[src/rtl/event_token_pkg.sv]
// Shared types, default widths and the saturating step helper for the event token source.
package event_token_pkg;

    localparam int DEF_CNT_WIDTH  = 8;
    localparam int DEF_GAP_WIDTH  = 4;
    localparam int DEF_DROP_WIDTH = 8;

    typedef enum logic [1:0] {
        IDLE    = 2'd0,
        ARMED   = 2'd1,
        HOLDOFF = 2'd2
    } state_e;

    localparam logic [1:0] ST_IDLE    = IDLE;
    localparam logic [1:0] ST_ARMED   = ARMED;
    localparam logic [1:0] ST_HOLDOFF = HOLDOFF;

    // One step of an up/down counter that sticks at 0 and at all-ones (width <= 32).
    function automatic logic [31:0] sat_step(input logic [31:0] value,
                                             input logic        inc,
                                             input logic        dec,
                                             input int unsigned width);
        logic [31:0] max_val;
        max_val = (width >= 32) ? 32'hFFFF_FFFF : ((32'd1 << width) - 32'd1);
        if (inc && !dec)
            return (value >= max_val) ? max_val : value + 32'd1;
        if (dec && !inc)
            return (value == 32'd0) ? 32'd0 : value - 32'd1;
        return value;
    endfunction

endpackage

[src/rtl/event_token_source_sat_counter.sv]
// Saturating up/down counter with synchronous clear; flags an increment lost at all-ones.
module sat_counter
    import event_token_pkg::*;
#(
    parameter int WIDTH = 8
) (
    input  logic             CLK,
    input  logic             RST_N,
    input  logic             clr,
    input  logic             inc,
    input  logic             dec,
    output logic [WIDTH-1:0] count,
    output logic [WIDTH-1:0] count_next,
    output logic             ovf,
    output logic             unf
);

    always_comb begin
        count_next = clr ? '0 : WIDTH'(sat_step(32'(count), inc, dec, WIDTH));
        ovf        = !clr && inc && !dec && (&count);
        unf        = !clr && dec && !inc && (count == '0);
    end

    // NOTE: registers are updated with <= so every always_ff sees the pre-edge values of its neighbours.
    always_ff @(posedge CLK) begin
        if (!RST_N)
            count <= '0;
        else
            count <= count_next;
    end

endmodule

[src/rtl/event_token_source.sv]
// Turns event pulses into a backlog of tokens and drains them one per handshake with a minimum gap.
module event_token_source
    import event_token_pkg::*;
#(
    parameter int CNT_WIDTH  = DEF_CNT_WIDTH,
    parameter int GAP_WIDTH  = DEF_GAP_WIDTH,
    parameter int DROP_WIDTH = DEF_DROP_WIDTH
) (
    input  logic                  CLK,
    input  logic                  RST_N,
    input  logic                  EVT,
    input  logic [GAP_WIDTH-1:0]  GAP,
    input  logic                  CLR,
    input  logic                  FULL_N,
    output logic                  ENQ,
    output logic [CNT_WIDTH-1:0]  PENDING,
    output logic                  OVF,
    output logic [DROP_WIDTH-1:0] DROPS
);

    localparam logic [GAP_WIDTH-1:0] GAP_ONE = GAP_WIDTH'(1);

    logic [1:0]            state_q;
    logic [1:0]            state_d;
    logic [GAP_WIDTH-1:0]  gap_q;
    logic [GAP_WIDTH-1:0]  gap_d;
    logic                  ovf_q;
    logic [CNT_WIDTH-1:0]  pend_next;
    logic                  pend_ovf;
    logic                  pend_unf;
    logic [DROP_WIDTH-1:0] drops_next_unused;
    logic                  drops_ovf_unused;
    logic                  drops_unf_unused;

    // ENQ depends only on registered state and FULL_N; EVT never reaches it.
    assign ENQ = RST_N && !CLR && FULL_N && (state_q == ST_ARMED);

    sat_counter #(.WIDTH(CNT_WIDTH)) u_pending (
        .CLK        (CLK),
        .RST_N      (RST_N),
        .clr        (CLR),
        .inc        (EVT),
        .dec        (ENQ),
        .count      (PENDING),
        .count_next (pend_next),
        .ovf        (pend_ovf),
        .unf        (pend_unf)
    );

    sat_counter #(.WIDTH(DROP_WIDTH)) u_drops (
        .CLK        (CLK),
        .RST_N      (RST_N),
        .clr        (CLR),
        .inc        (pend_ovf),
        .dec        (1'b0),
        .count      (DROPS),
        .count_next (drops_next_unused),
        .ovf        (drops_ovf_unused),
        .unf        (drops_unf_unused)
    );

    always_comb begin
        // NOTE: defaults first so every path assigns both outputs and no latch is inferred.
        state_d = state_q;
        gap_d   = gap_q;
        case (state_q)
            ST_IDLE: begin
                if (pend_next != '0)
                    state_d = ST_ARMED;
            end
            ST_ARMED: begin
                if (ENQ) begin
                    if (GAP != '0) begin
                        state_d = ST_HOLDOFF;
                        gap_d   = GAP;
                    end else if (pend_next == '0) begin
                        state_d = ST_IDLE;
                    end
                end
            end
            ST_HOLDOFF: begin
                gap_d = gap_q - GAP_ONE;
                if (gap_q == GAP_ONE)
                    state_d = (pend_next != '0) ? ST_ARMED : ST_IDLE;
            end
            default: begin
                state_d = ST_IDLE;
                gap_d   = '0;
            end
        endcase
    end

    // NOTE: reset is synchronous; RST_N is only looked at on the clock edge, sharing the CLR path.
    always_ff @(posedge CLK) begin
        if (!RST_N || CLR) begin
            state_q <= ST_IDLE;
            gap_q   <= '0;
            ovf_q   <= 1'b0;
        end else begin
            state_q <= state_d;
            gap_q   <= gap_d;
            if (pend_ovf)
                ovf_q <= 1'b1;
        end
    end

    assign OVF = ovf_q;

    always_ff @(posedge CLK) begin
        if (RST_N) begin
            assert (!(ENQ && !FULL_N))
                else $warning("event_token_source: enqueue while downstream full");
            assert (!pend_unf)
                else $warning("event_token_source: pending count underflow");
        end
    end

endmodule

[config.mk]
export PLATFORM = ihp-sg13g2
export DESIGN_NAME = event_token_source
export DESIGN_NICKNAME = d
export VERILOG_FILES = /design/src/rtl/event_token_pkg.sv /design/src/rtl/event_token_source_sat_counter.sv /design/src/rtl/event_token_source.sv
export SDC_FILE = /design/constraint.sdc
export NUM_CORES = 1
export LEC_CHECK = 0
export ABC_AREA = 1
export BUFFER_PORTS_ARGS = -buffer_cell sg13g2_buf_2
export CORE_MARGIN = 24
export CORE_UTILIZATION = 50
export CTS_CLUSTER_SIZE = 6
export DETAILED_ROUTE_END_ITERATION = 10
export HOLD_SLACK_MARGIN = 0.12
export PLACE_DENSITY = 0.72
export SYNTH_ARGS = -nofsm -noshare
export SYNTH_HDL_FRONTEND = slang
export SYNTH_SLANG_ARGS = --single-unit
[constraint.sdc]
create_clock -name CLK -period 2.7 [get_ports CLK]
set_input_delay 0.405 -clock CLK [delete_from_list [all_inputs] [get_ports CLK]]
set_output_delay 0.405 -clock CLK [all_outputs]
set_load 0.05 [all_outputs]
== After elaboration in Yosys (flattened, before gate mapping) ==
Cells that the tools add are included.

* Register bits after elaboration: 23
* Output and inout port bits: 18
* Input port bits: 9
* Logic and storage cells: 70

* Bitwise operators: 2
* Equal/unequal tests: 8
* Reductions and logical operators: 23
* Multiplexer cells: 26
* $add $sub $neg: 4
* $lt $le $gt $ge: 2

{| class="wikitable"
|+ Operator list
! kind !! number
|-
| $mux W8 || 11
|-
| $add A8 B1 Y8 const B || 2
|-
| $ge A8 B8 Y1 const B || 2
|-
| $logic_not A8 Y1 || 2
|-
| $pmux W4 S3 || 1
|-
| $mux W2 || 5
|-
| $logic_and A1 B1 Y1 || 8
|-
| $mux W4 || 2
|-
| $reduce_and A8 Y1 || 1
|-
| $reduce_bool A8 Y1 || 1
|-
| $sub A8 B1 Y8 const B || 1
|-
| $mux W1 || 6
|-
| $pmux W2 S3 || 1
|-
| $eq A4 B1 Y1 const B || 1
|-
| $logic_not A1 Y1 || 4
|-
| $ne A2 B1 Y1 const B || 2
|-
| $ne A2 B2 Y1 const B || 2
|-
| $reduce_and A4 Y1 || 1
|-
| $reduce_bool A4 Y1 || 1
|-
| $sub A4 B1 Y4 const B || 1
|-
| $ne A3 B1 Y1 const B || 1
|-
| $reduce_and A3 Y1 || 1
|-
| $eq A2 B1 Y1 const B || 1
|-
| $eq A2 B2 Y1 const B || 1
|-
| 5 further kinds || 6
|}

== Longest topological paths before layout ==
Gate-level depths: netlist of run 1.

* Depth after elaboration: 16
* Mapped depth: 17
* Mapped depth without buffers: 17

== Cells and area by module ==
From an unflattened synthesis of run 1, not the netlist that was laid out.

* Cells, all modules: 318
* Area, all modules: 3,431.0 µm²

{| class="wikitable"
|+ By module, submodules not included
! module !! area an instance (µm²) !! sequential area each (µm²) !! instances !! cells each
|-
| sat_counter || 1,219.3 || 391.9 || 2 || 115
|-
| event_token_source || 992.4 || 342.9 || 1 || 88
|}

== Worst setup path after synthesis of run 1 ==
No wires, ideal clock.

* Path type: input-to-reg
* From: input CLR
* To: register state_q[0]
* Path slack: 0.909 ns
* Required time: 2.578 ns
* Setup time: 0.122 ns
* Data arrival time: 1.669 ns
* Stages on the path: 14
* Path buffers: 0
* Cell sequence: inv_8 -> nand3_1 -> nor2_2 -> nor2_2 -> nand2_2 -> nor2_1 -> nand2_1 -> nand2_1 -> nor2_2 -> nand3_1 -> o21ai_1 -> nand2_1 -> nand2_1 -> nor2b_1

* Word-level cells in the longest chain between the ends: 14
* Elaborated cells on any way between the ends: 24
* Classes of those cells: eq/ne (3); mux (10); reduce/logical (11)

{| class="wikitable"
|+ Ends and longest elaborated chain
! item !! line !! source
|-
| start, declared || event_token_source.sv:13 || <nowiki>input logic CLR,</nowiki>
|-
| $logic_not A1 Y1 * || - ||
|-
| $logic_and A1 B1 Y1 * (3 in a row) || event_token_source.sv:36 || <nowiki>assign ENQ = RST_N && !CLR && FULL_N && (state_q == ST_ARMED);</nowiki>
|-
| net ENQ || event_token_source.sv:15 || <nowiki>output logic ENQ,</nowiki>
|-
| $logic_and A1 B1 Y1 || event_token_pkg.sv:27 || <nowiki>if (dec && !inc)</nowiki>
|-
| $mux W1 (2 in a row) || event_token_pkg.sv:27 ||
|-
| $mux W8 || event_token_pkg.sv:29 || <nowiki>return value;</nowiki>
|-
| $mux W8 || event_token_pkg.sv:27 ||
|-
| $mux W8 || event_token_source_sat_counter.sv:19 || <nowiki>count_next = clr ? '0 : WIDTH'(sat_step(32'(count), inc, dec, WIDTH));</nowiki>
|-
| $reduce_bool A8 Y1 || event_token_source.sv:68, event_token_source.sv:84 ||
|-
| $mux W1 || event_token_source.sv:84 || <nowiki>state_d = (pend_next != '0) ? ST_ARMED : ST_IDLE;</nowiki>
|-
| $mux W2 || event_token_source.sv:83 || <nowiki>if (gap_q == GAP_ONE)</nowiki>
|-
| $pmux W2 S3 || event_token_source.sv:66 || <nowiki>case (state_q)</nowiki>
|-
| end signal, assigned || event_token_source.sv:100 || <nowiki>state_q <= state_d;</nowiki>
|-
| end, declared || event_token_source.sv:23 || <nowiki>logic [1:0] state_q;</nowiki>
|}

The timed path passes the listed nets; every way through them passes the cells marked *. The select of a mux whose other input is x is not followed.
A chain may end at the register's enable or synchronous reset.

== Worst setup path after layout of run 1 ==
* From: input CLR
* To: register state_q[0]

* Word-level cells in the longest chain between the ends: 14
* Elaborated cells on any way between the ends: 24
* Classes of those cells: eq/ne (3); mux (10); reduce/logical (11)

{| class="wikitable"
|+ Ends and longest elaborated chain
! item !! line
|-
| $logic_not A1 Y1 || -
|-
| $logic_and A1 B1 Y1 (3 in a row) || event_token_source.sv:36
|-
| $logic_and A1 B1 Y1 || event_token_pkg.sv:27
|-
| $mux W1 (2 in a row) || event_token_pkg.sv:27
|-
| $mux W8 || event_token_pkg.sv:29
|-
| $mux W8 || event_token_pkg.sv:27
|-
| $mux W8 || event_token_source_sat_counter.sv:19
|-
| $reduce_bool A8 Y1 || event_token_source.sv:68, event_token_source.sv:84
|-
| $mux W1 || event_token_source.sv:84
|-
| $mux W2 || event_token_source.sv:83
|-
| $pmux W2 S3 || event_token_source.sv:66
|}

Parallel ways exist; a longest one is shown, timed or not. The select of a mux whose other input is x is not followed.

==> metrics.cfg, run 1 <==
[clock_tree]
clock_latency_ps=190
cts.clk_slew.worst_paths_ps=40
cts_repair_resize_count=0
cts_hold_repair.buffers=0
cts_tree=done
h-tree-depth=2
clockBufferDepth=2
number_of_clock_buffers_inserted_by_tritoncts=5
clock_tree.root_cell=sg13g2_buf_4
post_cts.repair.setup_buffers=0
clk_sink_count=23

[place]
numPlacedInstances=291
port_buffers=26
placer_congestion_estimate=0.5052
detailedPlacementHpwl_um=4892

[floorplanning]
num_tap_cells=0
placement_rows=19
placeableCoreArea_um2=5516
die-area_um2=15630
initial_core_util_pct=53.78
chipWidth_um=125.0
boundaryPins=27
dieHeight_um=125.0

[sta]
hold_ws_ps=312.3
tightestPinTransition_ps=479.8
period_minus_slack_ps=1825
final.setup.tns_ps=0
unrepaired_setup_endpoints_after_global_routing=false
worst_slew_margin_rel_pct=80.86
min_period_over_period_pct=67.60
fanout_violations=0
slew_viol_final=0
fin_worst_skew_ps=6.582
max_freq_ghz=0.5478
setup_viol=0
hold_viol_final=0

[min_path]
hold_path_startpoint=OVF
holdCritPathClass=flip-flop to flip-flop

[global_route]
grt_first_pass_wirelength_um=10020
number_of_antenna_violations_at_the_first_check_in_global_routing=0
largest_net_degree_at_the_start_of_global_routing=9
first_global_vias=1711
globalRoute.totalOverflow=0
groute.usage.overall_pct=5.629

[cells_and_area]
final_common_cell=sg13g2_nand2_1
layout_filler_cell_count=333
antenna_cells=0
drive_gt1_share_pct=17.17
layout.cells.most_common_list=51 x sg13g2_nand2_1, 34 x sg13g2_nor2_1, 30 x sg13g2_inv_1
final_cell_count_no_fill=297
finish.utilization_pct=62.63
syn2layout_area_growth_pct=16.45
final_net_count=307

[pwr]
fin_total_pwr_uw=685.1
power.density_nw_per_um2=198.3
vdd.ir_drop.worst_mv=3.038
p_leak_uw=0.1382

[worst_setup_path]
rr_startpoint=state_q[0]
endpoint_kind=flip-flop
arrival_time_at_the_worst_endpoint_ps=1890
cp_max_fo=7
worstSetupStartpoint=CLR
worst_setup_path_start_kind=input port
critPathKind=input port to flip-flop
critical_path_required_ps=2770

[drt]
avg_vias_per_cell=5.532
wl_per_cell_um=20.26
detail_route.iter0.violations=111
route.antenna.remaining_nets=0
routed-via-count=1643
routed_wl_um=6017
detail_route.drc_violations=0
drt-pass1-iter-count=4

[synth]
yosysWarningCount=1
ys_types=24
yosys_most_used_dff=sg13g2_dfrbpq_1
post_synth_instance_area_um2=2967
syn_area_per_cell_um2=12.31
syn-instance-count=241
ys_ff_latch=23
synth-seq-area-share_pct=37.98

[status]
outcome=complete, no violations

[job]
cap_violations=0

==> flip-flops by register name (all words and copies together), names as in the netlist <==
register / cells
u_pending.count: 8
OVF: 1
state_q: 2
u_drops.count: 8
gap_q: 4
==> cell usage after synthesis (2+ instances only) <==
library cell     count  share of area (%)
sg13g2_nand2_2       7                2.6
sg13g2_nor2_1       34                8.3
sg13g2_inv_1        29                5.3
sg13g2_inv_4         2               0.73
sg13g2_nor2b_1       6                1.8
sg13g2_xor2_1        3                1.5
sg13g2_xnor2_1       4                2.0
sg13g2_nand3_1      16                4.9
sg13g2_nor2_2        8                2.9
sg13g2_o21ai_1      12                3.7
sg13g2_a21oi_1      21                6.4
sg13g2_nor3_1        7                2.1
sg13g2_nand4_1       3                1.1
sg13g2_nand2b_1      3               0.92
sg13g2_a22oi_1       4                1.5
sg13g2_dfrbpq_1     23                 38
sg13g2_nor3_2        2                1.1
sg13g2_nand2_1      51                 12
==> per-stage QoR <==
stage,worst slack [ps],area (um^2)
after floorplan,909.0,3126
after global placement,754.4,3377
after detailed placement,698.2,3377
after CTS,888.7,3455
after global routing,706.7,3455
final,874.7,3455
==> cell type report <==
type / instances / area (um^2) / area share, %
clock buffer: 5 / 72.58 / 2.101
clock inverter: 1 / 5.443 / 0.1576
tie: 23 / 166.9 / 4.832
multi-input combinational: 185 / 1635 / 47.32
inverter: 32 / 197.8 / 5.725
timing repair buffer: 28 / 250.4 / 7.248
sequential: 23 / 1127 / 32.62
==> cell families (layout without fill, tap and decap cells) <==
| family | Yosys count | count (layout) | share of synthesized area [%] |
|---|---|---|---|
| XOR/XNOR | 7 | 7 | 3.425 |
| buffers and inverters | 32 | 66 | 6.667 |
| AO/OA/AOI/OAI | 39 | 39 | 12.47 |
| flip-flops | 23 | 23 | 37.98 |
| other | 1 | 23 | 0.2447 |
| AND/OR/NAND/NOR | 139 | 139 | 39.21 |
==> worst max-delay path, stage by stage <==
cell and delay, ps:
sg13g2_buf_2 110, sg13g2_inv_8 40, sg13g2_nand3_1 150, sg13g2_nor3_2 160, sg13g2_buf_1 210, sg13g2_nand3_1 130, sg13g2_nand2_1 70, sg13g2_nand2_1 60
sg13g2_nand2_1 50, sg13g2_nand2_2 50, sg13g2_nor2_2 80, sg13g2_nand2_2 60, sg13g2_o21ai_1 120, sg13g2_nand2_1 70, sg13g2_nand2_1 40, sg13g2_nor2b_1 90
==> power breakdown <==
| part | switching [uW] | internal [uW] |
|---|---|---|
| Combinational | 45.4 | 22.9 |
| Clock | 76.7 | 69.5 |
| Sequential | 4.11 | 466 |
==> path summary, 6_finish.rpt <==
check,endpoint,slack [ps],cells past startpoint
min reg2reg,OVF,310,2
max reg2reg,state_q[0],930,16
max,state_q[0],870,16
min,OVF,310,2
==> routing by layer <==
layer	global-route usage [%]	vias up	routed length, um
Metal4	0	0	160
Metal3	9.355	24	2827
Metal1	-	882	-
Metal2	13.63	737	3029
Metal5	0	-	0
(Power assumes the default switching activity.)
==> run 2: changes to the inputs <==
Settings changed: PLACE_DENSITY 0.72 to 0.75.
Clock period 2.7 ns to 1.6 ns, I/O delays scaled along.
==> run 2 against run 1 <==
Highest routed layer unchanged; clock skew is 3.9 ps lower; largest cell class unchanged; total power is 70% higher; non-clock buffer count is 34 higher; die area stayed put; global-route usage is 0.12 points lower; worst hold slack worse by 33 ps; via count is 5.8% higher; sequential share of layout area is 2.7 points lower; worst setup slack worse by 850 ps; design area is 10% higher.
==> metrics.cfg, run 2 (same netlist as run 1, synthesis figures left out) <==
[drt]
metal2_length_um=3233  ; +6.7%
drt-pass1-iter-count=4  ; unchanged
routed_wl_um=6239  ; +3.7%
wl_per_cell_um=18.85  ; -7.0%
route.antenna.remaining_nets=0  ; unchanged
detail_route.drc_violations=0  ; unchanged
avg_vias_per_cell=5.251  ; -5.1%
routed-via-count=1738  ; +5.8%
dr_wl_metal3_um=2803  ; -0.85%
detail_route.iter0.violations=117  ; +5.4%
wl_metal4_um=202  ; +26%

[floorplanning]
placeableCoreArea_um2=5516  ; unchanged
initial_core_util_pct=53.78  ; unchanged
dieHeight_um=125.0  ; unchanged
num_tap_cells=0  ; unchanged
boundaryPins=27  ; unchanged
die-area_um2=15630  ; unchanged
placement_rows=19  ; unchanged
chipWidth_um=125.0  ; unchanged

[clock_tree]
cts.clk_slew.worst_paths_ps=50  ; about the same
cts_hold_repair.buffers=0  ; unchanged
cts_tree=done
clock_latency_ps=190  ; about the same
number_of_clock_buffers_inserted_by_tritoncts=5  ; unchanged
clk_sink_count=23  ; unchanged
clock_tree.root_cell=sg13g2_buf_4
h-tree-depth=2  ; unchanged
clockBufferDepth=2  ; unchanged

[global_route]
globalRoute.totalOverflow=0  ; unchanged
global_route.peak_usage_layer=Metal2
number_of_antenna_violations_at_the_first_check_in_global_routing=0  ; unchanged
groute.usage.overall_pct=5.513  ; -0.12 points
metal2_usage_pct=13.48  ; -0.15 points
largest_net_degree_at_the_start_of_global_routing=9  ; unchanged
use_metal4_pct=0  ; unchanged
use_metal3_pct=9.060  ; -0.30 points
grt_first_pass_wirelength_um=9871  ; -1.5%
first_global_vias=1749  ; +2.2%

[sta]
worst_slew_margin_rel_pct=91.83  ; +11 points
period_minus_slack_ps=1575
fin_worst_skew_ps=2.727  ; -3.855 ps
fanout_violations=0  ; unchanged
hold_viol_final=0  ; unchanged
slew_viol_final=0  ; unchanged
hold_ws_ps=279.1  ; -33.26 ps
final_critical_path_setup_slack_ps=25.41  ; -849.3 ps
min_period_over_period_pct=98.41
max_freq_ghz=0.6351
unrepaired_setup_endpoints_after_global_routing=true
final.setup.tns_ps=0  ; unchanged
setup_viol=0  ; unchanged
tightestPinTransition_ps=204.8  ; -275.1 ps

[place]
placer_congestion_estimate=0.4936  ; -2.3%
placement.cell_area_um2=3567  ; +5.6%
numPlacedInstances=313  ; +7.6%
post_placement_worst_setup_slack_ps=-83.15  ; -781.3 ps
port_buffers=26  ; unchanged
detailedPlacementHpwl_um=4849  ; -0.89%

[min_path]
worstHoldPathCells=3  ; +1
holdCritPathClass=input port to flip-flop
hold_path_startpoint=GAP[1]
worst_hold_endpoint=gap_q[1]

[worst_setup_path]
reg2regPathDepth=14  ; -2
worst_path_cell_chain=nand2_2 > nor3_2 > nand4_1 > buf_2 > nor2_2 > nand2_2 > nand2_2 > nor2_2 > nand3_1 > nor3_1 > nor2b_1 > nand2_1 > nand2_1 > nor2b_1
cpMaxStageDelayCell=sg13g2_nand4_1
endpoint_kind=flip-flop
critPathKind=flip-flop to flip-flop
cp_max_fo=5  ; -2
rr_startpoint=u_pending.count[0]
slack_of_the_worst_reg_to_reg_path_ps=30  ; -900 ps
timing.rr.end=state_q[0]
cell_with_the_most_instances_on_the_worst_path=sg13g2_nand2_2
critical_path_required_ps=1670  ; -1100 ps
worst_setup_path_start_kind=flip-flop
slowest_cell_delay_on_critical_path_ps=230  ; +20 ps
arrival_time_at_the_worst_endpoint_ps=1650  ; -240 ps

[pwr]
p_leak_uw=0.1199  ; -13%
power.density_nw_per_um2=307.4  ; +55%
vdd.ir_drop.worst_mv=3.519  ; +16%

[cells_and_area]
layout_filler_cell_count=311  ; -6.6%
finish.instance_area_um2=3799  ; +10%
final_common_cell=sg13g2_nand2_1
syn2layout_area_growth_pct=28.07
drive_gt1_share_pct=22.96  ; +5.8 points
layout.cells.most_common_list=44 x sg13g2_nand2_1, 34 x sg13g2_buf_1, 28 x sg13g2_inv_1, 28 x sg13g2_nor2_1, 27 x sg13g2_buf_2
layout_top_registers=u_drops.count: 8 flops, u_pending.count: 8 flops, gap_q: 4 flops
final_cell_count_no_fill=331  ; +11%
antenna_cells=0  ; unchanged
final_net_count=341  ; +11%

[job]
cap_violations=0  ; unchanged

[status]
outcome=complete, no violations

==> run 2: routing by layer <==
metal   vias to the layer above  part of all wire (%)
Metal1                      952                     -
Metal2                      748                    52
Metal3                       38                    45
Metal4                        0                   3.2
Metal5                        -                     0
==> run 2: what timing repair did <==
action / in CTS / in global routing
resized for setup: 0 / 20
endpoints found under the setup margin: 0 / 8
setup buffers: 0 / 12
endpoints found under the hold margin: 0 / 0
==> run 2: stage by stage <==
step | power, uW | utilization [%]
2_1_floorplan | 885.9 | -
3_3_place_gp | 922.0 | 64.67
3_5_place_dp | 922.6 | 64.67
4_1_cts | 1163 | 66.09
5_1_grt | 1215 | 68.88
6_report | 1168 | 68.88
==> run 2: how the worst max path moves through the flow <==
stage | start | endpoint | slack, ps | cells after the start
floorplan | u_pending.count[1] | state_q[0] | 2 | 13
global placement | CLR | state_q[0] | -30 | 17
detailed placement | CLR | state_q[0] | -80 | 17
CTS | u_pending.count[0] | state_q[0] | 20 | 13
global route | u_pending.count[0] | state_q[0] | -70 | 15
finish | u_pending.count[0] | state_q[0] | 30 | 14
==> run 2: worst max-delay path, delay by kind of cell, from the launching register on <==
| family | cells | cell delay (ps) |
|---|---|---|
| DFF | 1 | 210 |
| and+or+nand+nor | 13 | 1100 |
| buffers and inverters | 1 | 140 |
==> run 2: area by class of cell <==
class	count	area [um^2]	share of cell area, %
multi-input cells	185	1702	44.79
flip-flops and latches	23	1136	29.89
repair buffers	62	515.3	13.56
inverters	32	201.4	5.301
tie cells	23	166.9	4.394
clock buffers	5	72.58	1.910
clock inverters	1	5.443	0.1433
==> run 2: power by group <==
group	switching (uW)	total (uW)	internal, uW
combinational	82.3	130	47.4
sequential	5.95	795	789
clock	126	243	117
total	214	1170	953
==> run 3: changes to the inputs <==
Settings changed: CTS_BUF_LIST set to sg13g2_buf_16, GPL_TIMING_DRIVEN set to 0, TNS_END_PERCENT set to 1.
==> run 3 against run 2 <==
Final cell count decreased by 0.60%; sequential power rose by 0.6%; core utilization is 3.3 points higher; register-to-register slack barely moved; first-iteration DRC count is 10% lower; worst hold slack better by 27 ps; combinational power rose by 5%; sequential cell count unchanged; critical endpoint unchanged; highest routed layer unchanged.
==> metrics.cfg, run 3 (same netlist as run 1, synthesis figures left out) <==
[status]
outcome=complete, no violations

[cells_and_area]
layout.cells.most_common_list=42 x sg13g2_nand2_1, 31 x sg13g2_buf_1, 27 x sg13g2_inv_1
drive_gt1_share_pct=24.92  ; +2.0 points
antenna_cells=0  ; unchanged
layout_top_registers=u_drops.count: 8 flops, u_pending.count: 8 flops, gap_q: 4 flops
syn2layout_area_growth_pct=34.13
final_net_count=339  ; -0.59%
final_common_cell=sg13g2_nand2_1

[drt]
detail_route.drc_violations=0  ; unchanged
route.antenna.remaining_nets=0  ; unchanged
wl_per_cell_um=19.58  ; +3.9%
routed_wl_um=6441  ; +3.2%
avg_vias_per_cell=5.243  ; -0.14%
routed-via-count=1725  ; -0.75%
drt-pass1-iter-count=4  ; unchanged
detail_route.iter0.violations=105  ; -10%

[global_route]
groute.usage.overall_pct=5.648  ; +0.14 points
largest_net_degree_at_the_start_of_global_routing=9  ; unchanged
grt_first_pass_wirelength_um=10090  ; +2.3%
number_of_antenna_violations_at_the_first_check_in_global_routing=0  ; unchanged
first_global_vias=1755  ; +0.34%
globalRoute.totalOverflow=0  ; unchanged

[floorplanning]
die-area_um2=15630  ; unchanged
num_tap_cells=0  ; unchanged
boundaryPins=27  ; unchanged
placeableCoreArea_um2=5516  ; unchanged
placement_rows=19  ; unchanged
initial_core_util_pct=53.78  ; unchanged
chipWidth_um=125.0  ; unchanged
dieHeight_um=125.0  ; unchanged

[pwr]
vdd.ir_drop.worst_mv=2.534  ; -28%
p_leak_uw=0.1172  ; -2.3%
power.density_nw_per_um2=395.4  ; +29%

[place]
placer_congestion_estimate=0.5005  ; +1.4%
port_buffers=26  ; unchanged
post_placement_worst_setup_slack_ps=-221.4  ; -138.3 ps
detailedPlacementHpwl_um=4676  ; -3.6%

[min_path]
worstHoldPathCells=2  ; -1
worst_hold_endpoint=OVF
holdCritPathClass=flip-flop to flip-flop
hold_path_startpoint=OVF

[worst_setup_path]
slowest_cell_delay_on_critical_path_ps=200  ; -30 ps
critical_path_required_ps=1620  ; -50 ps
reg2regPathDepth=14  ; unchanged
arrival_time_at_the_worst_endpoint_ps=1590  ; -60 ps
timing.rr.end=state_q[0]
endpoint_kind=flip-flop
worstSetupStartpoint=u_pending.count[0]
worst_path_cell_chain=nand2_2 > nor3_2 > nand3_1 > buf_2 > nand2_2 > nand3_1 > nand2_1 > nand2_1 > nor2_2 > nand3_1 > nand2_1 > nand3_1 > nand2_1 > nor2b_1
rr_startpoint=u_pending.count[0]
critPathKind=flip-flop to flip-flop
worst_setup_path_start_kind=flip-flop
cp_max_fo=5  ; unchanged
slack_of_the_worst_reg_to_reg_path_ps=30  ; about the same
cpMaxStageDelayCell=sg13g2_dfrbpq_2

[clock_tree]
number_of_clock_buffers_inserted_by_tritoncts=5  ; unchanged
clockBufferDepth=2  ; unchanged
cts.clk_slew.worst_paths_ps=20  ; -30 ps
h-tree-depth=2  ; unchanged
clock_tree.root_cell=sg13g2_buf_16
cts_tree=done
clock_latency_ps=130  ; -60 ps
clk_sink_count=23  ; unchanged

[sta]
fanout_violations=0  ; unchanged
worst_slew_margin_rel_pct=80.21  ; -12 points
max_freq_ghz=0.6389  ; +0.61%
slew_viol_final=0  ; unchanged
hold_viol_final=0  ; unchanged
unrepaired_setup_endpoints_after_global_routing=true
period_minus_slack_ps=1565  ; -9.470 ps
tightestPinTransition_ps=496.3  ; +291.5 ps
min_period_over_period_pct=97.82  ; -0.59 points
fin_worst_skew_ps=1.135  ; -1.593 ps
setup_viol=0  ; unchanged
final_critical_path_setup_slack_ps=34.88  ; +9.470 ps
hold_ws_ps=306.1  ; +26.98 ps

[job]
cap_violations=0  ; unchanged

## run 3: cell count changes in the layout (fill, tap and decap cells not counted), moves of 2 or more
| cell | previous run | this run |
|---|---|---|
| sg13g2_nor2_1 | 28 | 26 |
| sg13g2_buf_16 | 0 | 5 |
| sg13g2_buf_1 | 34 | 31 |
| sg13g2_nand2_2 | 14 | 16 |
| sg13g2_buf_8 | 1 | 3 |
| sg13g2_nor2_2 | 14 | 16 |
| sg13g2_buf_4 | 5 | 0 |
| sg13g2_nand2_1 | 44 | 42 |
## run 3: what timing repair did
action	CTS	global route
gates resized for setup	7	23
setup buffers	13	20
hold buffers	0	0
endpoints found under the setup margin	5	6
pin swaps	7	18
## run 3: routing by layer
| metal | global-route usage [%] | wire length (um) | up-vias |
|---|---|---|---|
| Metal3 | 9.401 | 2855 | 33 |
| Metal2 | 13.66 | 3460 | 741 |
| Metal5 | 0 | 0 | - |
| Metal4 | 0 | 125 | 0 |
| Metal1 | - | - | 951 |
## run 3: area by class of cell
cell class                      count  area (um^2)
Clock buffer                        5        226.8
Clock inverter                      1        5.443
Fill cell                         280         1537
Inverter                           32        203.2
Multi-Input combinational cell    185         1707
Sequential cell                    23         1138
Tie cell                           23        166.9
Timing Repair Buffer               60        531.6
## run 3: how the worst max path moves through the flow
stage                 endpoint  cells after the start  slack [ps]
global route        state_q[0]                     13        -110
CTS                 state_q[0]                     16          10
floorplan           state_q[0]                     13           2
finish              state_q[0]                     14          30
detailed placement  state_q[0]                     14        -220
global placement    state_q[0]                     16        -220
## run 3: worst max-delay path, delay by kind of cell (launching register included)
family / cells / cell delay, ps
buf+inv: 1 / 130
flops: 1 / 200
simple gates: 13 / 1120
## run 3: power by group
group | switching [uW] | internal [uW]
clock | 180 | 457
combinational | 84.8 | 52.0
sequential | 6.49 | 794
total | 271 | 1300
## run 3: stage by stage
stage | utilization (%) | std cells | area [um^2] | TNS (ps) | total power [uW]
after floorplan | - | 263 | 3141 | 0 | 885.9
after global placement | 61.22 | 289 | 3377 | -397.2 | 913.7
after detailed placement | 61.48 | 291 | 3391 | -440.6 | 915.9
after CTS | 67.89 | 310 | 3745 | 0 | 1564
after global routing | 72.14 | 329 | 3979 | -137.8 | 1626
final | 72.14 | 329 | 3979 | 0 | 1573
